This design was run with modified .lib files in place of the original ASAP7 PDK's. Gate delays, capacitances and power were changed (see the excerpt below), so these are not the results of the original ASAP7. The PDK's .lef, .gds and wire RC files are unchanged.

File: config.mk
export PLATFORM = asap7
export DESIGN_NAME = dh_min_sel
export DESIGN_NICKNAME = d
export VERILOG_FILES = /design/src/rtl/dh_pkg.sv /design/src/rtl/dh_top2_insert.sv /design/src/rtl/dh_min_sel.sv
export SDC_FILE = /design/constraint.sdc
export NUM_CORES = 1
export LEC_CHECK = 0
export ABC_CLOCK_PERIOD_IN_PS = 440
export BC_NLDM_LIB_FILES = /design/modified/asap7sc7p5t_AO_RVT_FF_nldm_211120.lib /design/modified/asap7sc7p5t_INVBUF_RVT_FF_nldm_220122.lib /design/modified/asap7sc7p5t_OA_RVT_FF_nldm_211120.lib /design/modified/asap7sc7p5t_SIMPLE_RVT_FF_nldm_211120.lib /design/modified/asap7sc7p5t_SEQ_RVT_FF_nldm_220123.lib
export BUFFER_PORTS_ARGS = -buffer_cell BUFx2_ASAP7_75t_R
export CELL_PAD_IN_SITES_DETAIL_PLACEMENT = 2
export CELL_PAD_IN_SITES_GLOBAL_PLACEMENT = 2
export CORE_ASPECT_RATIO = 1.4
export CORE_MARGIN = 1
export CORE_UTILIZATION = 35
export CORNER = BC
export CTS_CLUSTER_DIAMETER = 15
export DETAILED_ROUTE_END_ITERATION = 8
export PLACE_DENSITY = 0.82
export SETUP_SLACK_MARGIN = 40.0
export SLEW_MARGIN = 10
export SYNTH_ARGS = -nofsm -noshare
export SYNTH_HDL_FRONTEND = slang
export SYNTH_HIERARCHICAL = 1
export SYNTH_MINIMUM_KEEP_SIZE = 0
export SYNTH_SLANG_ARGS = --single-unit
File: constraint.sdc
# times in ps, capacitances in fF
create_clock -name clk -period 440 [get_ports clk]
set_input_delay 88 -clock clk [delete_from_list [all_inputs] [get_ports clk]]
set_output_delay 88 -clock clk [all_outputs]
set_load 5 [all_outputs]
File: src/rtl/dh_pkg.sv
// rtl/dh_pkg.sv - shared constants, index-width helper and output-FSM encoding for the Dh min selector
package dh_pkg;

    localparam int Q = 8;                      // fractional bits of Dh, carried through untouched
    localparam int N = 16;                     // Dh word width, signed
    localparam logic [N-1:0] SAT_MAX = 16'h7FFF;

    typedef enum logic {
        EMPTY = 1'b0,
        FULL  = 1'b1
    } out_state_t;

    // Width of a candidate index; never below 1 bit so tiny frames still elaborate.
    function automatic int idx_w(input int n);
        return (n <= 2) ? 1 : $clog2(n);
    endfunction

endpackage

File: src/rtl/dh_top2_insert.sv
// rtl/dh_top2_insert.sv - combinational insertion of one sample into a running smallest/second-smallest pair
//
// Ports:
//   first         in  1      sample is the first of a frame (restarts the pair)
//   x             in  N      conditioned sample value (non-negative)
//   cnt           in  IDX_W  candidate index of x
//   cur_min*      in         current smallest value / index
//   cur_min2*     in         current second-smallest value / index
//   nxt_min*      out        updated smallest value / index
//   nxt_min2*     out        updated second-smallest value / index
module dh_top2_insert #(
    parameter int N     = 16,
    parameter int IDX_W = 4
) (
    input  logic             first,
    input  logic [N-1:0]     x,
    input  logic [IDX_W-1:0] cnt,
    input  logic [N-1:0]     cur_min,
    input  logic [IDX_W-1:0] cur_min_idx,
    input  logic [N-1:0]     cur_min2,
    input  logic [IDX_W-1:0] cur_min2_idx,
    output logic [N-1:0]     nxt_min,
    output logic [IDX_W-1:0] nxt_min_idx,
    output logic [N-1:0]     nxt_min2,
    output logic [IDX_W-1:0] nxt_min2_idx
);

    localparam logic [N-1:0] SAT = {1'b0, {(N-1){1'b1}}};

    always_comb begin
        nxt_min      = cur_min;
        nxt_min_idx  = cur_min_idx;
        nxt_min2     = cur_min2;
        nxt_min2_idx = cur_min2_idx;
        if (first) begin
            nxt_min      = x;
            nxt_min_idx  = '0;
            nxt_min2     = SAT;
            nxt_min2_idx = '0;
        end else if ($signed(x) < $signed(cur_min)) begin
            nxt_min2     = cur_min;
            nxt_min2_idx = cur_min_idx;
            nxt_min      = x;
            nxt_min_idx  = cnt;
        end else if ($signed(x) < $signed(cur_min2)) begin
            // Strict compares: an equal value never displaces, so the lower index keeps its slot.
            nxt_min2     = x;
            nxt_min2_idx = cnt;
        end
    end

endmodule

File: src/rtl/dh_min_sel.sv
// rtl/dh_min_sel.sv - per-frame smallest/second-smallest Dh tracker with a one-deep valid/ready result register
//
// Ports:
//   clk, rst      clock, synchronous active-high reset
//   frame_clear   abort partial frame, candidate index restarts at 0
//   Dh_valid/Dh_in  one Dh sample per pulse, no backpressure
//   res_ready     downstream accepts the result
//   res_valid     result registers hold an unaccepted frame result
//   min_val/min_idx, min2_val/min2_idx  frame result
//   res_ovf       sticky: a completed frame was dropped
//   busy          partial frame in progress
module dh_min_sel
    import dh_pkg::*;
#(
    parameter int N        = dh_pkg::N,
    parameter int NUM_CAND = 16,
    localparam int IDX_W   = idx_w(NUM_CAND)
) (
    input  logic             clk,
    input  logic             rst,
    input  logic             frame_clear,
    input  logic             Dh_valid,
    input  logic [N-1:0]     Dh_in,
    input  logic             res_ready,
    output logic             res_valid,
    output logic [N-1:0]     min_val,
    output logic [IDX_W-1:0] min_idx,
    output logic [N-1:0]     min2_val,
    output logic [IDX_W-1:0] min2_idx,
    output logic             res_ovf,
    output logic             busy
);

    localparam logic [N-1:0]     SAT      = {1'b0, {(N-1){1'b1}}};
    localparam logic [IDX_W-1:0] LAST_IDX = IDX_W'(NUM_CAND - 1);

    logic [IDX_W-1:0] cand_cnt;
    logic [N-1:0]     w_min, w_min2;
    logic [IDX_W-1:0] w_min_idx, w_min2_idx;
    out_state_t       state;

    logic [N-1:0]     x;
    logic             sample;
    logic             frame_end;
    logic [N-1:0]     n_min, n_min2;
    logic [IDX_W-1:0] n_min_idx, n_min2_idx;

    // A negative Dh means the upstream accumulator wrapped; treat it as the largest value.
    assign x         = Dh_in[N-1] ? SAT : Dh_in;
    assign sample    = Dh_valid && !frame_clear;
    assign frame_end = sample && (cand_cnt == LAST_IDX);

    assign res_valid = (state == FULL);
    assign busy      = (cand_cnt != '0);

    dh_top2_insert #(
        .N     (N),
        .IDX_W (IDX_W)
    ) u_insert (
        .first        (cand_cnt == '0),
        .x            (x),
        .cnt          (cand_cnt),
        .cur_min      (w_min),
        .cur_min_idx  (w_min_idx),
        .cur_min2     (w_min2),
        .cur_min2_idx (w_min2_idx),
        .nxt_min      (n_min),
        .nxt_min_idx  (n_min_idx),
        .nxt_min2     (n_min2),
        .nxt_min2_idx (n_min2_idx)
    );

    always_ff @(posedge clk) begin
        if (rst) begin
            cand_cnt   <= '0;
            w_min      <= SAT;
            w_min_idx  <= '0;
            w_min2     <= SAT;
            w_min2_idx <= '0;
        end else if (frame_clear) begin
            cand_cnt   <= '0;
            w_min      <= SAT;
            w_min_idx  <= '0;
            w_min2     <= SAT;
            w_min2_idx <= '0;
        end else if (Dh_valid) begin
            cand_cnt   <= (cand_cnt == LAST_IDX) ? '0 : cand_cnt + 1'b1;
            w_min      <= n_min;
            w_min_idx  <= n_min_idx;
            w_min2     <= n_min2;
            w_min2_idx <= n_min2_idx;
        end
    end

    // Output register and its EMPTY/FULL state; loads the post-update pair of the final sample.
    always_ff @(posedge clk) begin
        if (rst) begin
            state    <= EMPTY;
            min_val  <= '0;
            min_idx  <= '0;
            min2_val <= '0;
            min2_idx <= '0;
            res_ovf  <= 1'b0;
        end else begin
            case (state)
                EMPTY: begin
                    if (frame_end) begin
                        state    <= FULL;
                        min_val  <= n_min;
                        min_idx  <= n_min_idx;
                        min2_val <= n_min2;
                        min2_idx <= n_min2_idx;
                    end
                end
                FULL: begin
                    if (frame_end) begin
                        if (res_ready) begin
                            min_val  <= n_min;
                            min_idx  <= n_min_idx;
                            min2_val <= n_min2;
                            min2_idx <= n_min2_idx;
                        end else begin
                            res_ovf  <= 1'b1;
                        end
                    end else if (res_ready) begin
                        state <= EMPTY;
                    end
                end
                default: state <= EMPTY;
            endcase
        end
    end

endmodule

File: asap7_excerpts/config.mk
# From asap7/config.mk (excerpt)
# The design's config.mk overrides what is set with ?=.
export DONT_USE_CELLS          = *x1p*_ASAP7* *xp*_ASAP7*
export DONT_USE_CELLS          += SDF* ICG*
export MIN_ROUTING_LAYER       ?= M2
export MIN_CLK_ROUTING_LAYER   ?= M4
export MAX_ROUTING_LAYER       ?= M7
File: asap7_excerpts/tech.lef
# From asap7/lef/asap7_tech_1x_201209.lef (excerpt)
LAYER M1
  TYPE ROUTING ;
  DIRECTION VERTICAL ;
  PITCH 0.036 ;
  WIDTH 0.018 ;
END M1
LAYER M2
  TYPE ROUTING ;
  DIRECTION HORIZONTAL ;
  WIDTH 0.018 ;
  PITCH 0.045 0.036 ;
END M2
LAYER M3
  TYPE ROUTING ;
  DIRECTION VERTICAL ;
  PITCH 0.036 ;
  WIDTH 0.018 ;
END M3
LAYER M4
  TYPE ROUTING ;
  DIRECTION HORIZONTAL ;
  PITCH 0.048 ;
  WIDTH 0.024 ;
END M4
LAYER M5
  TYPE ROUTING ;
  DIRECTION VERTICAL ;
  PITCH 0.048 ;
  WIDTH 0.024 ;
END M5
LAYER M6
  TYPE ROUTING ;
  DIRECTION HORIZONTAL ;
  PITCH 0.064 ;
  WIDTH 0.032 ;
END M6
LAYER M7
  TYPE ROUTING ;
  DIRECTION VERTICAL ;
  PITCH 0.064 ;
  WIDTH 0.032 ;
  TYPE ROUTING ;
  DIRECTION VERTICAL ;
END M7
# From asap7/lef/asap7sc7p5t_28_R_1x_220121a.lef (excerpt)
SITE asap7sc7p5t
  CLASS CORE ;
  SIZE 0.054 BY 0.270 ;
END asap7sc7p5t
File: asap7_excerpts/setRC.tcl
# From asap7/setRC.tcl (excerpt)
# Resistance in kohm and capacitance in fF, per um of wire. Final timing uses extracted values instead.
set_layer_rc -layer M2 -resistance 4.62311E-02 -capacitance 1.84542E-01
set_layer_rc -layer M3 -resistance 3.63251E-02 -capacitance 1.53955E-01
set_layer_rc -layer M4 -resistance 2.03083E-02 -capacitance 1.89434E-01
set_layer_rc -layer M5 -resistance 1.93005E-02 -capacitance 1.71593E-01
set_layer_rc -layer M6 -resistance 1.18619E-02 -capacitance 1.76146E-01
set_layer_rc -layer M7 -resistance 1.25311E-02 -capacitance 1.47030E-01
set_wire_rc -signal -resistance 3.23151E-02 -capacitance 1.73323E-01
set_wire_rc -clock -resistance 5.13971E-02 -capacitance 1.44549E-01
File: asap7_excerpts/modified/cells.lib
/* modified .lib (not the original values) */
/* An excerpt, not the whole library; the values are the modified ones that the flow read. It holds,
   for a selection of cell families, the type with the most total area after synthesis of run 1.
   Some cells of the worst setup path after layout of run 1 are included. Some of that path's arcs
   have their delay table, with only the index points near the path's slews and loads. Of an arc's
   conditions, only those that set its delay on the path are kept. The other tables are samples, cut
   to their first index points. Units and nominal conditions, the same in each file, are given once.
   Everything else is left out. */
/* /design/modified/asap7sc7p5t_AO_RVT_FF_nldm_211120.lib (modified) */
library (asap7sc7p5t_AO_RVT_FF_nldm_211120) {
  delay_model : table_lookup;
  capacitive_load_unit (1,ff);
  leakage_power_unit : "1pW";
  time_unit : "1ps";
  voltage_unit : "1V";
  nom_voltage : 0.77;
  lu_table_template (delay_template_7x7_x1) {
    variable_1 : input_net_transition;
    variable_2 : total_output_net_capacitance;
  }
  cell (AO21x1_ASAP7_75t_R) {
    area : 0.08748;
    leakage_power () {
      value : 48.3889;
    }
    pin (Y) {
      direction : output;
      function : "(A1 * A2) + (B)";
    }
    pin (A1) {
      direction : input;
      capacitance : 0.675809;
      rise_capacitance : 0.675809;
      fall_capacitance : 0.666641;
    }
    pin (A2) {
      direction : input;
      capacitance : 0.691249;
      rise_capacitance : 0.691249;
      fall_capacitance : 0.691061;
    }
    pin (B) {
      direction : input;
      capacitance : 0.691565;
      rise_capacitance : 0.683232;
      fall_capacitance : 0.691565;
    }
  }
  cell (AOI211x1_ASAP7_75t_R) {
    area : 0.17496;
    pin (Y) {
      direction : output;
      function : "(!A1 * !B * !C) + (!A2 * !B * !C)";
      timing () {
        related_pin : "A1";
        timing_sense : negative_unate;
        timing_type : combinational;
        cell_fall (delay_template_7x7_x1) {
          index_1 ("20, 40, 80");
          index_2 ("1.44, 2.88, 5.76");
          values ( \
            "18.4617, 24.8184, 37.4044", \
            "21.9747, 28.9944, 41.8049", \
            "27.5214, 35.2656, 49.8516" \
          );
        }
      }
    }
    pin (A1) {
      direction : input;
      capacitance : 0.998189;
      rise_capacitance : 0.988739;
      fall_capacitance : 0.998189;
    }
    pin (A2) {
      direction : input;
      capacitance : 1.08673;
      rise_capacitance : 1.06949;
      fall_capacitance : 1.08673;
    }
    pin (B) {
      direction : input;
      capacitance : 1.06283;
      rise_capacitance : 1.04505;
      fall_capacitance : 1.06283;
    }
    pin (C) {
      direction : input;
      capacitance : 1.15505;
      rise_capacitance : 1.15505;
      fall_capacitance : 1.15325;
    }
  }
}
/* /design/modified/asap7sc7p5t_INVBUF_RVT_FF_nldm_220122.lib (modified) */
library (asap7sc7p5t_INVBUF_RVT_FF_nldm_211120) {
  lu_table_template (delay_template_7x7_x1) {
    variable_1 : input_net_transition;
    variable_2 : total_output_net_capacitance;
  }
  cell (BUFx2_ASAP7_75t_R) {
    area : 0.0729;
    leakage_power () {
      value : 49.5778;
    }
    pin (Y) {
      direction : output;
      function : "A";
    }
    pin (A) {
      direction : input;
      capacitance : 0.600124;
      rise_capacitance : 0.600124;
      fall_capacitance : 0.599774;
    }
  }
  cell (BUFx6f_ASAP7_75t_R) {
    area : 0.1458;
    pin (Y) {
      direction : output;
      function : "A";
      timing () {
        related_pin : "A";
        timing_sense : positive_unate;
        timing_type : combinational;
        cell_fall (delay_template_7x7_x1) {
          index_1 ("20, 40, 80");
          index_2 ("11.52, 23.04, 46.08");
          values ( \
            "31.1925, 38.4666, 52.3692", \
            "38.139, 45.57, 59.5212", \
            "47.9749, 55.6659, 69.6684" \
          );
        }
      }
    }
    pin (A) {
      direction : input;
      capacitance : 1.38649;
      rise_capacitance : 1.38649;
      fall_capacitance : 1.3828;
    }
  }
  cell (INVx1_ASAP7_75t_R) {
    area : 0.04374;
    leakage_power () {
      value : 34.247;
    }
    pin (Y) {
      direction : output;
      function : "!A";
    }
    pin (A) {
      direction : input;
      capacitance : 0.60167;
      rise_capacitance : 0.601637;
      fall_capacitance : 0.60167;
    }
  }
  cell (INVx2_ASAP7_75t_R) {
    area : 0.05832;
    pin (Y) {
      direction : output;
      function : "!A";
      timing () {
        related_pin : "A";
        timing_sense : negative_unate;
        timing_type : combinational;
        cell_rise (delay_template_7x7_x1) {
          index_1 ("20, 40, 80, 160");
          index_2 ("1.44, 2.88");
          values ( \
            "7.68082, 10.4745", \
            "10.2095, 13.9045", \
            "13.7105, 18.7527", \
            "18.92, 25.4815" \
          );
        }
      }
    }
    pin (A) {
      direction : input;
      capacitance : 1.162;
      rise_capacitance : 1.16115;
      fall_capacitance : 1.162;
    }
  }
}
/* /design/modified/asap7sc7p5t_OA_RVT_FF_nldm_211120.lib (modified) */
library (asap7sc7p5t_OA_RVT_FF_nldm_211120) {
  lu_table_template (delay_template_7x7_x1) {
    variable_1 : input_net_transition;
    variable_2 : total_output_net_capacitance;
  }
  power_lut_template (power_template_7x7_x1) {
    variable_1 : input_transition_time;
    variable_2 : total_output_net_capacitance;
  }
  cell (OA211x2_ASAP7_75t_R) {
    area : 0.11664;
    leakage_power () {
      value : 67.0207;
    }
    pin (Y) {
      direction : output;
      function : "(A1 * B * C) + (A2 * B * C)";
      timing () {
        related_pin : "A1";
        timing_sense : positive_unate;
        timing_type : combinational;
        cell_fall (delay_template_7x7_x1) {
          index_1 ("10, 20, 40");
          index_2 ("1.44, 2.88");
          values ( \
            "32.0333, 35.8662", \
            "34.9861, 38.7958", \
            "40.5939, 44.4773" \
          );
        }
      }
      internal_power () {
        related_pin : "C";
        when : "(!A1 * A2 * B)";
        rise_power (power_template_7x7_x1) {
          index_1 ("5, 10");
          index_2 ("1.44, 2.88, 5.76");
          values ( \
            "0.176566, 0.181182, 0.188286", \
            "0.174928, 0.179388, 0.186554" \
          );
        }
      }
    }
    pin (A1) {
      direction : input;
      capacitance : 0.595283;
      rise_capacitance : 0.590303;
      fall_capacitance : 0.595283;
    }
    pin (A2) {
      direction : input;
      capacitance : 0.627461;
      rise_capacitance : 0.627074;
      fall_capacitance : 0.627461;
    }
    pin (B) {
      direction : input;
      capacitance : 0.480719;
      rise_capacitance : 0.480719;
      fall_capacitance : 0.47332;
    }
    pin (C) {
      direction : input;
      capacitance : 0.491987;
      rise_capacitance : 0.491987;
      fall_capacitance : 0.483056;
    }
  }
}
/* /design/modified/asap7sc7p5t_SIMPLE_RVT_FF_nldm_211120.lib (modified) */
library (asap7sc7p5t_SIMPLE_RVT_FF_nldm_250407) {
  lu_table_template (delay_template_7x7) {
    variable_1 : input_net_transition;
    variable_2 : total_output_net_capacitance;
  }
  power_lut_template (power_template_7x7) {
    variable_1 : input_transition_time;
    variable_2 : total_output_net_capacitance;
  }
  cell (AND2x2_ASAP7_75t_R) {
    area : 0.08748;
    cell_leakage_power : 78.595;
    leakage_power () {
      value : 78.595;
    }
    pin (Y) {
      direction : output;
      function : "(A * B)";
      timing () {
        related_pin : "A";
        timing_sense : positive_unate;
        timing_type : combinational;
        cell_rise (delay_template_7x7) {
          index_1 ("5, 10, 20");
          index_2 ("1.44, 2.88, 5.76");
          values ( \
            "22.5761, 26.4418, 33.1102", \
            "24.083, 27.945, 34.6046", \
            "26.7723, 30.6548, 37.3341" \
          );
        }
      }
    }
    pin (A) {
      direction : input;
      capacitance : 0.582493;
      rise_capacitance : 0.582493;
      fall_capacitance : 0.570863;
    }
    pin (B) {
      direction : input;
      capacitance : 0.594321;
      rise_capacitance : 0.593423;
      fall_capacitance : 0.594321;
    }
  }
  cell (MAJx2_ASAP7_75t_R) {
    area : 0.13122;
    cell_leakage_power : 72.8107;
    leakage_power () {
      value : 72.8107;
    }
    pin (Y) {
      direction : output;
      function : "(A * B) + (A * C) + (B * C)";
      timing () {
        related_pin : "A";
        timing_sense : positive_unate;
        timing_type : combinational;
        cell_rise (delay_template_7x7) {
          index_1 ("5, 10, 20");
          index_2 ("1.44, 2.88, 5.76");
          values ( \
            "16.4109, 18.9499, 23.2933", \
            "17.8372, 20.3722, 24.7051", \
            "20.6586, 23.1861, 27.5089" \
          );
        }
      }
    }
    pin (A) {
      direction : input;
      capacitance : 0.871317;
      rise_capacitance : 0.871317;
      fall_capacitance : 0.870914;
    }
    pin (B) {
      direction : input;
      capacitance : 1.65092;
      rise_capacitance : 1.63634;
      fall_capacitance : 1.65092;
    }
    pin (C) {
      direction : input;
      capacitance : 1.42172;
      rise_capacitance : 1.41835;
      fall_capacitance : 1.42172;
    }
  }
  cell (NAND2x1_ASAP7_75t_R) {
    area : 0.08748;
    cell_leakage_power : 73.0228;
    leakage_power () {
      value : 73.0228;
    }
    pin (Y) {
      direction : output;
      function : "(!A) + (!B)";
      timing () {
        related_pin : "A";
        timing_sense : negative_unate;
        timing_type : combinational;
        cell_rise (delay_template_7x7) {
          index_1 ("10, 20");
          index_2 ("0.72, 1.44");
          values ( \
            "8.64246, 10.4955", \
            "11.3108, 13.5156" \
          );
        }
      }
      internal_power () {
        related_pin : "B";
        rise_power (power_template_7x7) {
          index_1 ("5, 10, 20");
          index_2 ("0.72, 1.44, 2.88");
          values ( \
            "0.266762, 0.291657, 0.314435", \
            "0.243302, 0.264902, 0.290024", \
            "0.235009, 0.24793, 0.265265" \
          );
        }
      }
    }
    pin (A) {
      direction : input;
      capacitance : 1.21925;
      rise_capacitance : 1.21925;
      fall_capacitance : 1.1812;
    }
    pin (B) {
      direction : input;
      capacitance : 1.22102;
      rise_capacitance : 1.2192;
      fall_capacitance : 1.22102;
    }
  }
  cell (NOR2x1_ASAP7_75t_R) {
    area : 0.08748;
    cell_leakage_power : 28.8999;
    leakage_power () {
      value : 28.8999;
    }
    pin (Y) {
      direction : output;
      function : "(!A * !B)";
      timing () {
        related_pin : "A";
        timing_sense : negative_unate;
        timing_type : combinational;
        cell_rise (delay_template_7x7) {
          index_1 ("5, 10, 20");
          index_2 ("0.72, 1.44");
          values ( \
            "9.47291, 12.1103", \
            "11.1745, 13.896", \
            "13.3666, 16.6115" \
          );
        }
      }
    }
    pin (A) {
      direction : input;
      capacitance : 1.12212;
      rise_capacitance : 1.08433;
      fall_capacitance : 1.12212;
    }
    pin (B) {
      direction : input;
      capacitance : 1.13732;
      rise_capacitance : 1.13732;
      fall_capacitance : 1.1353;
    }
  }
  cell (OR2x2_ASAP7_75t_R) {
    area : 0.08748;
    cell_leakage_power : 86.5072;
    leakage_power () {
      value : 86.5072;
    }
    pin (Y) {
      direction : output;
      function : "(A) + (B)";
      timing () {
        related_pin : "A";
        timing_sense : positive_unate;
        timing_type : combinational;
        cell_rise (delay_template_7x7) {
          index_1 ("5, 10");
          index_2 ("1.44, 2.88");
          values ( \
            "16.5691, 19.3012", \
            "18.3795, 21.1046" \
          );
        }
      }
    }
    pin (A) {
      direction : input;
      capacitance : 0.660237;
      rise_capacitance : 0.645738;
      fall_capacitance : 0.660237;
    }
    pin (B) {
      direction : input;
      capacitance : 0.657848;
      rise_capacitance : 0.657848;
      fall_capacitance : 0.657192;
    }
  }
  cell (TIELOx1_ASAP7_75t_R) {
    area : 0.04374;
    cell_leakage_power : 0.872046;
    leakage_power () {
      value : 0.872046;
    }
    pin (L) {
      direction : output;
      function : "0";
    }
  }
  cell (XNOR2x2_ASAP7_75t_R) {
    area : 0.16038;
    cell_leakage_power : 129.667;
    leakage_power () {
      value : 129.667;
    }
    pin (Y) {
      direction : output;
      function : "(A * B) + (!A * !B)";
      timing () {
        related_pin : "B";
        timing_sense : negative_unate;
        timing_type : combinational;
        when : "!A";
        cell_fall (delay_template_7x7) {
          index_1 ("5, 10, 20, 40");
          index_2 ("1.44, 2.88");
          values ( \
            "36.84, 40.7321", \
            "38.6402, 42.5245", \
            "41.5056, 45.3919", \
            "45.47, 49.3206" \
          );
        }
      }
    }
    pin (A) {
      direction : input;
      capacitance : 1.21211;
      rise_capacitance : 1.20493;
      fall_capacitance : 1.21211;
    }
    pin (B) {
      direction : input;
      capacitance : 1.13606;
      rise_capacitance : 1.13606;
      fall_capacitance : 1.0284;
    }
  }
}
/* /design/modified/asap7sc7p5t_SEQ_RVT_FF_nldm_220123.lib (modified) */
library (asap7sc7p5t_SEQ_RVT_FF_nldm_220123) {
  lu_table_template (delay_template_7x7) {
    variable_1 : input_net_transition;
    variable_2 : total_output_net_capacitance;
  }
  power_lut_template (passive_power_template_7x1) {
    variable_1 : input_transition_time;
  }
  cell (DFFHQNx1_ASAP7_75t_R) {
    area : 0.2916;
    leakage_power () {
      value : 129.6;
    }
    pin (QN) {
      direction : output;
      function : "IQN";
      timing () {
        related_pin : "CLK";
        timing_sense : non_unate;
        timing_type : rising_edge;
        cell_fall (delay_template_7x7) {
          index_1 ("20, 40");
          index_2 ("0.72, 1.44, 2.88, 5.76");
          values ( \
            "64.9006, 71.2589, 81.5327, 97.3069", \
            "71.8999, 78.2387, 88.5101, 104.284" \
          );
        }
      }
    }
    pin (CLK) {
      direction : input;
      capacitance : 0.631632;
      rise_capacitance : 0.626113;
      fall_capacitance : 0.631632;
      internal_power () {
        when : "(!D * !QN)";
        fall_power (passive_power_template_7x1) {
          index_1 ("5, 10");
          values ( \
            "0.445262, 0.441668" \
          );
        }
      }
    }
    pin (D) {
      direction : input;
      capacitance : 0.751833;
      rise_capacitance : 0.751833;
      fall_capacitance : 0.7493;
    }
    ff (IQN,IQNN) {
      clocked_on : "CLK";
      next_state : "!D";
    }
  }
}
# results with the modified .lib
* The excerpt's cells in the synthesized netlist of run 1
** Cells by type
- DFFHQNx1 :: count 86, total area 25.078 µm²
- NAND2x1 :: count 117, total area 10.235 µm²
- OA211x2 :: count 84, total area 9.798 µm²
- INVx1 :: count 116, total area 5.074 µm²
- OR2x2 :: count 34, total area 2.974 µm²
- AO21x1 :: count 30, total area 2.624 µm²
- BUFx2 :: count 27, total area 1.968 µm²
- BUFx6f :: count 13, total area 1.895 µm²
- NOR2x1 :: count 17, total area 1.487 µm²
- XNOR2x2 :: count 8, total area 1.283 µm²
- AND2x2 :: count 12, total area 1.050 µm²
- AOI211x1 :: count 2, total area 0.350 µm²
- MAJx2 :: count 2, total area 0.262 µm²
- INVx2 :: count 1, total area 0.058 µm²
- TIELOx1 :: count 1, total area 0.044 µm²
- other types (23) :: count 129, total area 16.315 µm²
- total :: count 679, total area 80.496 µm²

* Worst setup path after layout of run 1, arc by arc
Extracted parasitics: loads include the wires, and delays are computed at the effective capacitance, not at the whole load.
** Launch
- Kind :: reg-to-reg
- Launch clock arrival :: 80.9 ps
** Arc by arc
- DFFHQNx1 :: arc CLK -> QN, transitions rise -> fall, wire delay to the input 0.0 ps, input transition 36.6 ps, output load 2.83 fF, cell delay 86.9 ps
- INVx2 :: arc A -> Y, transitions fall -> rise, wire delay to the input 0.3 ps, input transition 44.1 ps, output load 2.66 fF, cell delay 13.7 ps
- XNOR2x2 :: arc B -> Y, transitions rise -> fall, wire delay to the input 0.4 ps, input transition 17.0 ps, output load 0.94 fF, cell delay 39.3 ps
- OA211x2 :: arc B -> Y, transitions fall -> fall, wire delay to the input 0.1 ps, input transition 10.8 ps, output load 2.77 fF, cell delay 41.1 ps
- NAND2x1 :: arc A -> Y, transitions fall -> rise, wire delay to the input 0.2 ps, input transition 20.0 ps, output load 0.65 fF, cell delay 11.1 ps
- OA211x2 :: arc C -> Y, transitions rise -> rise, wire delay to the input 0.1 ps, input transition 11.2 ps, output load 3.03 fF, cell delay 33.1 ps
- AOI211x1 :: arc A1 -> Y, transitions rise -> fall, wire delay to the input 0.4 ps, input transition 20.7 ps, output load 4.11 fF, cell delay 30.2 ps
- BUFx6f :: arc A -> Y, transitions fall -> fall, wire delay to the input 0.4 ps, input transition 51.7 ps, output load 18.82 fF, cell delay 43.1 ps
- OA211x2 :: arc A1 -> Y, transitions fall -> fall, wire delay to the input 5.2 ps, input transition 37.8 ps, output load 0.90 fF, cell delay 38.5 ps
- AO21x1 :: arc B -> Y, transitions fall -> fall, wire delay to the input 0.1 ps, input transition 16.8 ps, output load 2.52 fF, cell delay 24.3 ps
- OA211x2 :: arc A1 -> Y, transitions fall -> fall, wire delay to the input 0.2 ps, input transition 17.6 ps, output load 0.98 fF, cell delay 33.0 ps
** At the end point
- Arrival time :: 482.3 ps
- Data required time :: 517.6 ps
- Slack :: 35.3 ps

# results with the modified .lib
==> results by group, run 1 <==
Yosys
  – Yosys warnings: 33
  – Seq cells post-synth: 86
  – Mapped Cells: 679
  – Seq/Total Area, Yosys: 31.2%
  – Post-Syn Area per Cell: 0.119 µm²
  – Cell variety after synth: 38
  – Syn Std Cell Area: 80.5 µm²

Global route
  – Largest net degree at the start of global routing: 51
  – First-pass GRT wire length: 3220 µm
  – Vias in the first global route: 6307
  – Total gr overflow: 0
  – GRT Total Usage: 8.76%

Clock tree
  – CTS Root Cell: BUFx4
  – H-tree levels: 3
  – CTS Hold Bufs: 0
  – Clock-pin slew on the worst setup and hold paths: 37 ps
  – Clock Path Buffers: 2
  – Worst-Skew Late Latency: 81 ps
  – Cts bufs inserted: 9
  – CTS sink count: 86
  – CTS tree: built

Finish
  – Commonest non-fill, non-tap cell in the layout: NAND2x1
  – Area Growth Syn to Fin: 15.2%
  – Nets: 797
  – Final Non-Filler Cells: 912
  – Finished Cell Area: 92.7 µm²
  – Diodes inserted: 0
  – Most frequent cells in the layout: NAND2x1 (117), INVx1 (110), DFFHQNx1 (86)
  – Final Util: 40.8%
  – Fraction of layout cells with a size suffix above 1: 42.4%

Timing
  – Setup violations, final: 0
  – RSZ-0062 raised after global routing: yes
  – Hold Violations, Final: 0
  – Slew Viols, Final: 0
  – Clock skew: 6.76 ps
  – Measured slew at the worst slew-check pin: 179 ps
  – Slew headroom: 44.1%
  – Fmax: 2.47 GHz
  – Fin crit period: 405 ps
  – Tcrit/Tclk final: 92.0%

Routing
  – WL per Instance: 2.31 µm
  – Via count: 6235
  – Routed wire length: 2100 µm
  – Routed vias/inst: 6.84
  – Antenna-violating nets left: 0
  – DR pass1 iterations: 4
  – Initial DRC count: 151
  – DRC Markers: 0

Worst setup path
  – FF-to-FF End: min_val[9]$_SDFFE_PP0P_
  – Max FO, Critical Path: 22
  – WP data arrival: 482 ps
  – R2R depth: 10
  – Reg2reg setup slack: 35 ps
  – WS Path Type: flip-flop to flip-flop
  – Crit path launch type: flip-flop
  – Reg-to-reg startpoint: w_min[5]$_SDFFE_PP1P_
  – Crit. End Element: flip-flop
  – Worst EP required: 518 ps

Power and ir drop
  – Pwr/cell area: 5020 nW/µm²
  – Leakage power: 49.2 nW
  – Peak supply drop: 1610 µV

Placement
  – Post-Place Cell Area: 89.2 µm²
  – GP Congestion: 0.569
  – IO buf count: 63
  – Inst Count DP: 879
  – DP HPWL: 1530 µm

Hold path
  – Hold Crit Class: input pin to flip-flop
  – Hold depth: 2
  – Hold Crit Start: rst
  – Hold endpoint: res_ovf$_SDFFE_PP0P_

Floorplan
  – Die Area: 296 µm²
  – Starting Density: 35.4%
  – Standard-cell rows: 66
  – Die height: 19.9 µm
  – Die Span X: 14.8 µm
  – I/O pins: 64
  – Core Area: 227 µm²

Outcome
  – Status: finished, final reports clean

Flow run
  – Max Cap Viol: 0
==> cells in the mapped netlist <==
| cell type | number | area share, % |
|---|---|---|
| AND2x2 | 12 | 1.3 |
| AND2x4 | 5 | 0.91 |
| AND3x1 | 6 | 0.65 |
| AND4x2 | 1 | 0.14 |
| AO21x1 | 30 | 3.3 |
| AO221x1 | 1 | 0.18 |
| AO22x1 | 7 | 1.1 |
| AOI211x1 | 2 | 0.43 |
| AOI21x1 | 4 | 0.58 |
| AOI221x1 | 2 | 0.51 |
| AOI22x1 | 5 | 0.91 |
| BUFx12f | 4 | 1.3 |
| BUFx2 | 27 | 2.4 |
| BUFx3 | 2 | 0.22 |
| BUFx6f | 13 | 2.4 |
| DFFHQNx1 | 86 | 31 |
| INVx1 | 116 | 6.3 |
| INVx2 | 1 | 0.072 |
| MAJx2 | 2 | 0.33 |
| NAND2x1 | 117 | 13 |
| NAND3x1 | 1 | 0.20 |
| NOR2x1 | 17 | 1.8 |
| NOR3x1 | 1 | 0.20 |
| OA211x2 | 84 | 12 |
| OA21x2 | 15 | 1.9 |
| OA222x2 | 1 | 0.22 |
| OA22x2 | 3 | 0.54 |
| OA33x2 | 13 | 2.4 |
| OAI21x1 | 34 | 4.9 |
| OAI22x1 | 4 | 0.72 |
| OR2x2 | 34 | 3.7 |
| OR3x1 | 11 | 1.2 |
| OR3x4 | 1 | 0.16 |
| OR4x1 | 4 | 0.51 |
| OR5x1 | 1 | 0.14 |
| TIELOx1 | 1 | 0.054 |
| XNOR2x1 | 3 | 0.65 |
| XNOR2x2 | 8 | 1.6 |
==> routing by layer <==
metal | up-vias | wire (µm) | track usage [%]
M3 | 217 | 1200 | 21.0
M4 | 58 | 106 | 1.82
M2 | 3509 | 734 | 16.5
M5 | 0 | 66 | 2.58
M6 | 0 | 0 | 0
M1 | 2451 | - | -
M7 | - | 0 | 0
==> logic make-up after synthesis <==
logic type / synth area share (%)
AO/OA/AOI/OAI: 29.8
XOR/XNOR: 2.25
adder cells (fa/ha/maj): 0.326
buffers and inverters: 12.7
flip-flops: 31.2
other: 0.0543
AND/OR/NAND/NOR: 23.7
==> power breakdown <==
group / total, mW / switching [mW] / internal [mW]
sequential: 0.182 / 0.00189 / 0.181
clock: 0.191 / 0.121 / 0.0700
combinational: 0.0923 / 0.0608 / 0.0315
==> cell type report <==
type / count / area [µm²]
inverter: 117 / 5.22
fill: 1458 / 134
sequential: 86 / 25.1
timing repair buffer: 126 / 10.8
multi-input combinational: 429 / 45.6
clock buffer: 12 / 1.66
tap: 132 / 3.85
tie: 7 / 0.306
clock inverter: 3 / 0.233
==> how the worst max path moves through the flow <==
| stage | from | endpoint | slack, ps | cells past startpoint |
|---|---|---|---|---|
| 2_1_floorplan | Dh_in[15] | min2_val[9]$_SDFFE_PP0P_ | -6 | 12 |
| 3_3_place_gp | Dh_in[15] | min2_idx[2]$_SDFFE_PP0P_ | -31 | 11 |
| 3_5_place_dp | Dh_in[15] | min2_val[14]$_SDFFE_PP0P_ | -35 | 11 |
| 4_1_cts | w_min[6]$_SDFFE_PP1P_ | min_val[0]$_SDFFE_PP0P_ | 38 | 10 |
| 5_1_grt | w_min[5]$_SDFFE_PP1P_ | min_val[7]$_SDFFE_PP0P_ | 30 | 10 |
| 6_report | w_min[5]$_SDFFE_PP1P_ | min_val[9]$_SDFFE_PP0P_ | 35 | 10 |
==> timing repair <==
| item | 4_1_cts | 5_1_grt |
|---|---|---|
| setup buffers | 6 | 8 |
| gates resized for setup | 3 | 5 |
| pin swaps | 0 | 3 |
| endpoints found under the setup margin | 41 | 61 |
| cloned | 2 | 2 |
==> through the flow <==
stage          hold slack (ps)  power, mW  setup TNS (ps)  worst slack (ps)
6_report                  15.8      0.466               0              35.3
5_1_grt                   9.81      0.481               0              29.7
4_1_cts                   12.3      0.468               0              38.4
3_5_place_dp              62.4      0.280           -1808             -35.1
3_3_place_gp              61.2      0.278           -1550             -30.6
2_1_floorplan             58.8      0.261           -29.6             -6.47
==> critical path, cell delays in order (launching register included) <==
cell      delay [ps]
DFFHQNx1          87
INVx2             14
XNOR2x2           39
OA211x2           41
NAND2x1           11
OA211x2           33
AOI211x1          30
BUFx6f            43
OA211x2           39
AO21x1            24
OA211x2           33
==> flip-flops by register name, summed over array words and instances, names as in the netlist <==
register / count
cand_cnt: 4
min2_idx: 4
min2_val: 16
min_idx: 4
min_val: 16
res_ovf: 1
res_valid: 1
w_min: 16
w_min2: 16
w_min2_idx: 4
w_min_idx: 4
(Power assumes the default switching activity.)
==> run 2: changes to the inputs <==
--- a/config.mk
+++ b/config.mk
@@ -12,7 +12,7 @@
 export CELL_PAD_IN_SITES_GLOBAL_PLACEMENT = 2
 export CORE_ASPECT_RATIO = 1.4
 export CORE_MARGIN = 1
-export CORE_UTILIZATION = 35
+export CORE_UTILIZATION = 36
 export CORNER = BC
 export CTS_CLUSTER_DIAMETER = 15
 export DETAILED_ROUTE_END_ITERATION = 8
@@ -21,6 +21,4 @@
 export SLEW_MARGIN = 10
 export SYNTH_ARGS = -nofsm -noshare
 export SYNTH_HDL_FRONTEND = slang
-export SYNTH_HIERARCHICAL = 1
-export SYNTH_MINIMUM_KEEP_SIZE = 0
 export SYNTH_SLANG_ARGS = --single-unit
# results with the modified .lib
==> run 2 against run 1 <==
Register-to-register slack got worse by 13 ps; final area increased by 3.4%; fmax decreased by 3.0%; die area decreased by 3.2%; hold slack improved by 0.51 ps; critical path type unchanged; critical endpoint is now min2_idx[1]$_SDFFE_PP0P_; largest cell class unchanged; largest power group unchanged; highest routed layer unchanged.
==> results by group, run 2 <==
Outcome
  – Status: finished, final reports clean

Worst setup path
  – Max FO, Critical Path: 7
  – CP peak stage delay: 80 ps
  – CP top delay family: compound AO/OA/AOI/OAI gates
  – Slowest stage cell, crit path: DFFHQNx1
  – Crit. End Element: flip-flop
  – Most frequent CP cell: OA21x2
  – Worst Path Buf+Inv: 3
  – Cell breakdown of the critical path: BUFx3, OA21x2, OA33x2, OA21x2, OR3x1, AO211x2, BUFx6f, BUFx12f, OR2x2, OA22x2, AOI21x1
  – Crit path launch type: flip-flop
  – Worst EP required: 505 ps
  – WP data arrival: 482 ps
  – WS Path Type: flip-flop to flip-flop

Yosys
  – Synth Flop Type: DFFHQNx1
  – Seq cells post-synth: 86
  – Cell with the most instances after synthesis: DFFHQNx1
  – Post-Syn Area per Cell: 0.128 µm²
  – Main combinational cell family by area after synthesis: simple AND/OR/NAND/NOR gates
  – Seq/Total Area, Yosys: 31.4%
  – Ys async rst share: 0%
  – Mapped Cells: 621
  – Simple-gate share of the synthesized area: 29.1%
  – Yosys warnings: 1
  – Syn Std Cell Area: 79.8 µm²
  – Largest area contributor in the netlist: DFFHQNx1
  – Synth top cells by count: DFFHQNx1 (86), INVx1 (57), AND3x1 (46)
  – Cell variety after synth: 43
  – Synth top area cells: DFFHQNx1 (31%), AND3x1 (5.0%), NAND3x1 (4.8%), OR3x1 (4.8%), AO221x1 (4.4%)
  – Xor/xnor cell area share of the yosys netlist: 1.43%
  – Share of the synthesized area in the top cell type: 31.4%
  – Adder-Cell Fraction of Synth Area: 0.987%
  – Complex-gate fraction of the synthesized area: 26.6%
  – Post-Syn Nets: 642

Routing
  – Routed vias/inst: 7.66
  – Antenna-violating nets left: 0
  – Via count: 6604
  – Initial DRC count: 190
  – DRC Markers: 0
  – WL per Instance: 2.78 µm
  – DR pass1 iterations: 6
  – Routed wire length: 2400 µm

Finish
  – Area Growth Syn to Fin: 20.3%
  – Diodes inserted: 0
  – Most frequent cells in the layout: DFFHQNx1 (85), BUFx3 (72), BUFx2 (62)
  – Fraction of layout cells with a size suffix above 1: 36.5%
  – Final Non-Filler Cells: 862
  – Commonest non-fill, non-tap cell in the layout: DFFHQNx1
  – Nets: 750

Timing
  – Tcrit/Tclk final: 94.8%
  – Setup violations, final: 0
  – Measured slew at the worst slew-check pin: 217 ps
  – Clock skew: 7.34 ps
  – Slew Viols, Final: 0
  – WHS: 16.3 ps
  – Fin crit period: 417 ps
  – RSZ-0062 raised after global routing: yes
  – Slew headroom: 32.3%
  – Fmax: 2.40 GHz
  – Hold Violations, Final: 0

Floorplan
  – Starting Density: 36.8%
  – Die height: 19.6 µm
  – Die Area: 286 µm²
  – I/O pins: 64
  – Core Area: 216 µm²
  – Die Span X: 14.6 µm
  – Standard-cell rows: 64

Global route
  – Total gr overflow: 0
  – GRT Total Usage: 10.1%
  – First-pass GRT wire length: 3610 µm
  – Vias in the first global route: 6619
  – Largest net degree at the start of global routing: 71

Hold path
  – Hold Crit Class: input pin to flip-flop

Flow run
  – Max Cap Viol: 0

Power and ir drop
  – Leakage power: 46.6 nW
  – Power, Total: 477 µW
  – Peak supply drop: 2000 µV
  – Pwr/cell area: 4980 nW/µm²

Clock tree
  – CTS Root Cell: BUFx4
  – CTS tree: built
  – CTS sink count: 86
  – CTS Hold Bufs: 0
  – H-tree levels: 3
  – Clock Path Buffers: 2
  – Cts bufs inserted: 9
  – Clock-pin slew on the worst setup and hold paths: 37 ps
  – Worst-Skew Late Latency: 84 ps

Placement
  – DP HPWL: 1610 µm
  – GP Congestion: 0.538
  – IO buf count: 63
  – Inst Count DP: 823
==> run 2: cell types whose count changed after synthesis, moves of 24 or more <==
cell / delta
AND3x1: +40
OR3x1: +33
NAND2x1: -100
INVx1: -59
OR4x1: +27
AOI21x1: +24
OA211x2: -81
==> run 2: worst paths after layout <==
kind | end | cells past startpoint | start | slack [ps]
worst max-delay path | min2_idx[1]$_SDFFE_PP0P_ | 11 | w_min[11]$_SDFFE_PP1P_ | 23
worst min register to register | res_ovf$_SDFFE_PP0P_ | 1 | res_ovf$_SDFFE_PP0P_ | 68
worst max register to register | min2_idx[1]$_SDFFE_PP0P_ | 11 | w_min[11]$_SDFFE_PP1P_ | 23
worst min-delay path | res_ovf$_SDFFE_PP0P_ | 2 | rst | 16
==> run 2: power by group <==
| group | internal, mW | switching, mW |
|---|---|---|
| Sequential | 0.180 | 0.00244 |
| Combinational | 0.0340 | 0.0628 |
| Clock | 0.0481 | 0.150 |
| Total | 0.262 | 0.215 |
==> run 2: per-stage QoR <==
| step | setup TNS [ps] | utilization (%) | cell area [µm²] | setup slack (ps) |
|---|---|---|---|---|
| CTS | 0 | 43.6 | 94.3 | 31.7 |
| global route | 0 | 44.3 | 95.9 | 14.9 |
| finish | 0 | 44.3 | 95.9 | 22.7 |
| floorplan | 0 | - | 80.1 | 35.2 |
| detailed placement | -1439 | 41.4 | 89.6 | -32.5 |
| global placement | -1081 | 41.4 | 89.6 | -23.0 |
==> run 2: repair_timing <==
item / 4_1_cts / 5_1_grt
resized for setup: 14 / 16
cloned: 1 / 3
endpoints found under the hold margin: 0 / 0
setup endpoints to repair: 59 / 79
setup buffers: 12 / 7
pin swaps: 4 / 25
==> run 2: kinds of logic after synthesis <==
kind of cell    Yosys count
simple gates            233
compound gates          170
buf+inv                 119
flops                    86
xor+xnor                  7
fa+ha+maj                 6
==> run 2: routing by layer <==
layer | routed length, µm | global-route usage [%]
M7 | 0 | 0
M6 | 0 | 0
M5 | 76 | 2.82
M4 | 165 | 2.02
M3 | 1310 | 23.2
M2 | 841 | 20.2
==> run 2: area by class of cell <==
cell class | instances | area [µm²]
clock buffer | 9 | 0.919
sequential | 86 | 25.1
fill | 1337 | 121
multi-input combinational | 418 | 47.1
inverter | 57 | 2.51
timing repair buffer | 157 | 14.5
tap | 128 | 3.73
clock inverter | 7 | 2.06
==> run 3: changes to the inputs <==
--- a/config.mk
+++ b/config.mk
@@ -5,6 +5,7 @@
 export SDC_FILE = /design/constraint.sdc
 export NUM_CORES = 1
 export LEC_CHECK = 0
+export ABC_AREA = 1
 export ABC_CLOCK_PERIOD_IN_PS = 440
 export BC_NLDM_LIB_FILES = /design/modified/asap7sc7p5t_AO_RVT_FF_nldm_211120.lib /design/modified/asap7sc7p5t_INVBUF_RVT_FF_nldm_220122.lib /design/modified/asap7sc7p5t_OA_RVT_FF_nldm_211120.lib /design/modified/asap7sc7p5t_SIMPLE_RVT_FF_nldm_211120.lib /design/modified/asap7sc7p5t_SEQ_RVT_FF_nldm_220123.lib
 export BUFFER_PORTS_ARGS = -buffer_cell BUFx2_ASAP7_75t_R
@@ -12,11 +13,12 @@
 export CELL_PAD_IN_SITES_GLOBAL_PLACEMENT = 2
 export CORE_ASPECT_RATIO = 1.4
 export CORE_MARGIN = 1
-export CORE_UTILIZATION = 36
+export CORE_UTILIZATION = 34
 export CORNER = BC
 export CTS_CLUSTER_DIAMETER = 15
 export DETAILED_ROUTE_END_ITERATION = 8
-export PLACE_DENSITY = 0.82
+export MAX_ROUTING_LAYER = M5
+export PLACE_DENSITY = 0.81
 export SETUP_SLACK_MARGIN = 40.0
 export SLEW_MARGIN = 10
 export SYNTH_ARGS = -nofsm -noshare
# results with the modified .lib
==> run 3 against run 2 <==
Core utilization fell by 5.9 points; global-route usage rose by 0.58 points; register-to-register slack improved by 62 ps; die area rose by 16%; routed wire length fell by 9.7%; fmax rose by 8.8%; clock skew fell by 1.3 ps; highest routed layer unchanged.
==> results by group, run 3 <==
Outcome
  – Status: finished, final reports clean

Hold path
  – Hold Crit Class: input pin to flip-flop

Clock tree
  – Cts repair resizes: 0
  – CTS tree: built
  – Clock Path Buffers: 2
  – CTS sink count: 86
  – Post-CTS Setup Inserts: 0
  – Cts bufs inserted: 9
  – CTS Hold Bufs: 0
  – Clock-pin slew on the worst setup and hold paths: 35 ps
  – CTS Root Cell: BUFx4
  – H-tree levels: 3
  – Worst-Skew Late Latency: 81 ps

Yosys
  – Cell variety after synth: 26
  – Seq/Total Area, Yosys: 28.2%
  – Synth top cells by count: NAND2x1 (222), INVx1 (174), AO21x1 (99)
  – Cell with the most instances after synthesis: NAND2x1
  – Ys async rst share: 0%
  – Mapped Cells: 813
  – Post-Syn Area per Cell: 0.110 µm²
  – Share of the synthesized area in the top cell type: 28.2%
  – Seq cells post-synth: 86
  – Yosys warnings: 1
  – Synth top area cells: DFFHQNx1 (28%), NAND2x1 (22%), NAND3x1 (11%), AO21x1 (9.7%), INVx1 (8.5%)
  – Largest area contributor in the netlist: DFFHQNx1
  – Synth Flop Type: DFFHQNx1
  – Syn Std Cell Area: 89.1 µm²
  – Post-Syn Nets: 834

Worst setup path
  – WS Path Type: flip-flop to output pin
  – Worst EP required: 352 ps
  – Reg2reg setup slack: 85 ps
  – WP data arrival: 295 ps
  – Crit path launch type: flip-flop
  – Crit. End Element: output pin
  – Max FO, Critical Path: 5

Global route
  – Vias in the first global route: 6512
  – Global-route M2 utilization: 16.0%
  – Largest net degree at the start of global routing: 56
  – M4 usage: 1.40%
  – M3 capacity usage during global routing: 19.8%
  – Total gr overflow: 0
  – Global route hottest layer: M3
  – First-pass GRT wire length: 3400 µm
  – GRT Total Usage: 10.6%

Timing
  – Tcrit/Tclk final: 87.1%
  – Measured slew at the worst slew-check pin: 204 ps
  – Hold Violations, Final: 0
  – Fin crit period: 383 ps
  – Clock skew: 6.01 ps
  – Fmax: 2.61 GHz
  – Setup violations, final: 0
  – Slew headroom: 36.3%
  – RSZ-0062 raised after global routing: no
  – Slew Viols, Final: 0
  – Final setup TNS: 0 ps
  – WHS: 32.8 ps

Power and ir drop
  – Leakage power: 51.4 nW
  – Pint: 276 µW
  – Combinational power share: 31.4%
  – P_sw: 265 µW
  – Clock share of power: 33.9%
  – Pwr/cell area: 5470 nW/µm²
  – Reg power frac: 34.7%
  – Peak supply drop: 1640 µV
  – Power, Total: 541 µW
  – Sw Share: 49.0%

Placement
  – Post-Place Cell Area: 96.5 µm²
  – GP Congestion: 0.574
  – DP HPWL: 1670 µm
  – IO buf count: 63

Finish
  – Finished Cell Area: 98.8 µm²
  – Fraction of layout cells with a size suffix above 1: 14.9%
  – Diodes inserted: 0
  – Area Growth Syn to Fin: 10.9%
  – Commonest non-fill, non-tap cell in the layout: NAND2x1
  – Final Util: 38.4%
  – Most frequent cells in the layout: NAND2x1 (222), INVx1 (173), AO21x1 (99)
  – Nets: 891

Routing
  – WL per Instance: 2.13 µm
  – DRC Markers: 0
  – Antenna-violating nets left: 0
  – DR pass1 iterations: 3
  – Routed vias/inst: 6.14
  – M2 wire length: 799 µm
  – Initial DRC count: 92
  – WL M3: 1260 µm
  – Routed wire length: 2160 µm
  – Via count: 6237
  – M4 WL: 70 µm

Floorplan
  – Die Area: 332 µm²
  – Die Span X: 15.7 µm
  – Core Area: 257 µm²
  – Die height: 21.2 µm
  – I/O pins: 64
  – Starting Density: 34.6%
  – Standard-cell rows: 70

Flow run
  – Max Cap Viol: 0
[run 3: cell count changes in the layout (fill, tap and decap cells not counted), sizes merged, moves of 17 or more]
cell   before  now
AND3       46    3
AO21       21   99
AO22       17    0
AO221      24    0
AO32       18    0
AOI21      28   58
BUF       166   97
INV        59  181
NAND2      19  230
NAND3      24   60
OR2        24    1
OR3        44    0
OR4        31    1
[run 3: final cells by class]
| cell class | instances | area [µm²] |
|---|---|---|
| inverters | 178 | 7.92 |
| fillers | 1671 | 158 |
| flip-flops and latches | 86 | 25.1 |
| well taps | 140 | 4.08 |
| clock buffers | 10 | 1.02 |
| multi-input cells | 508 | 52.4 |
| clock inverters | 6 | 1.27 |
| repair buffers | 87 | 7.04 |
[run 3: per-stage QoR]
step / setup WS [ps] / std cells
6_report: 56.6 / 1015
5_1_grt: 45.2 / 1015
4_1_cts: 52.5 / 1015
3_5_place_dp: 4.96 / 999
3_3_place_gp: 9.10 / 999
2_1_floorplan: 43.5 / 813
[run 3: path summary, 6_finish.rpt]
check                           startpoint                  endpoint  cells past startpoint
setup / recovery  cand_cnt[1]$_SDFFE_PP0P_                      busy                      3
hold / removal                   res_ready      res_ovf$_SDFFE_PP0P_                      4
setup reg to reg  cand_cnt[1]$_SDFFE_PP0P_  min2_val[8]$_SDFFE_PP0P_                      9
hold reg to reg       res_ovf$_SDFFE_PP0P_      res_ovf$_SDFFE_PP0P_                      1
[run 3: cells by family after synthesis]
logic type	after synthesis	synth area share, %
AO/OA/AOI/OAI	183	20.8
AND/OR/NAND/NOR	324	38.0
adder cells (fa/ha/maj)	1	0.147
buffers and inverters	219	13.0
flip-flops	86	28.2
[run 3: power by group through the flow]
stage,logic (mW),registers [mW],clock network [mW]
finish,0.170,0.188,0.183
global route,0.178,0.188,0.194
CTS,0.171,0.188,0.186
detailed placement,0.171,0.195,0
global placement,0.169,0.194,0
floorplan,0.147,0.194,0
[run 3: critical path: stages, from the launching register on]
cell      delay, ps
DFFHQNx1         97
AND4x1           47
INVx1            26
BUFx2            44
[run 3: per-layer routing]
layer	share of wire [%]	vias up
M7	0	-
M6	0	0
M5	1.7	0
M4	3.2	51
M3	58	131
M2	37	3466
M1	-	2589
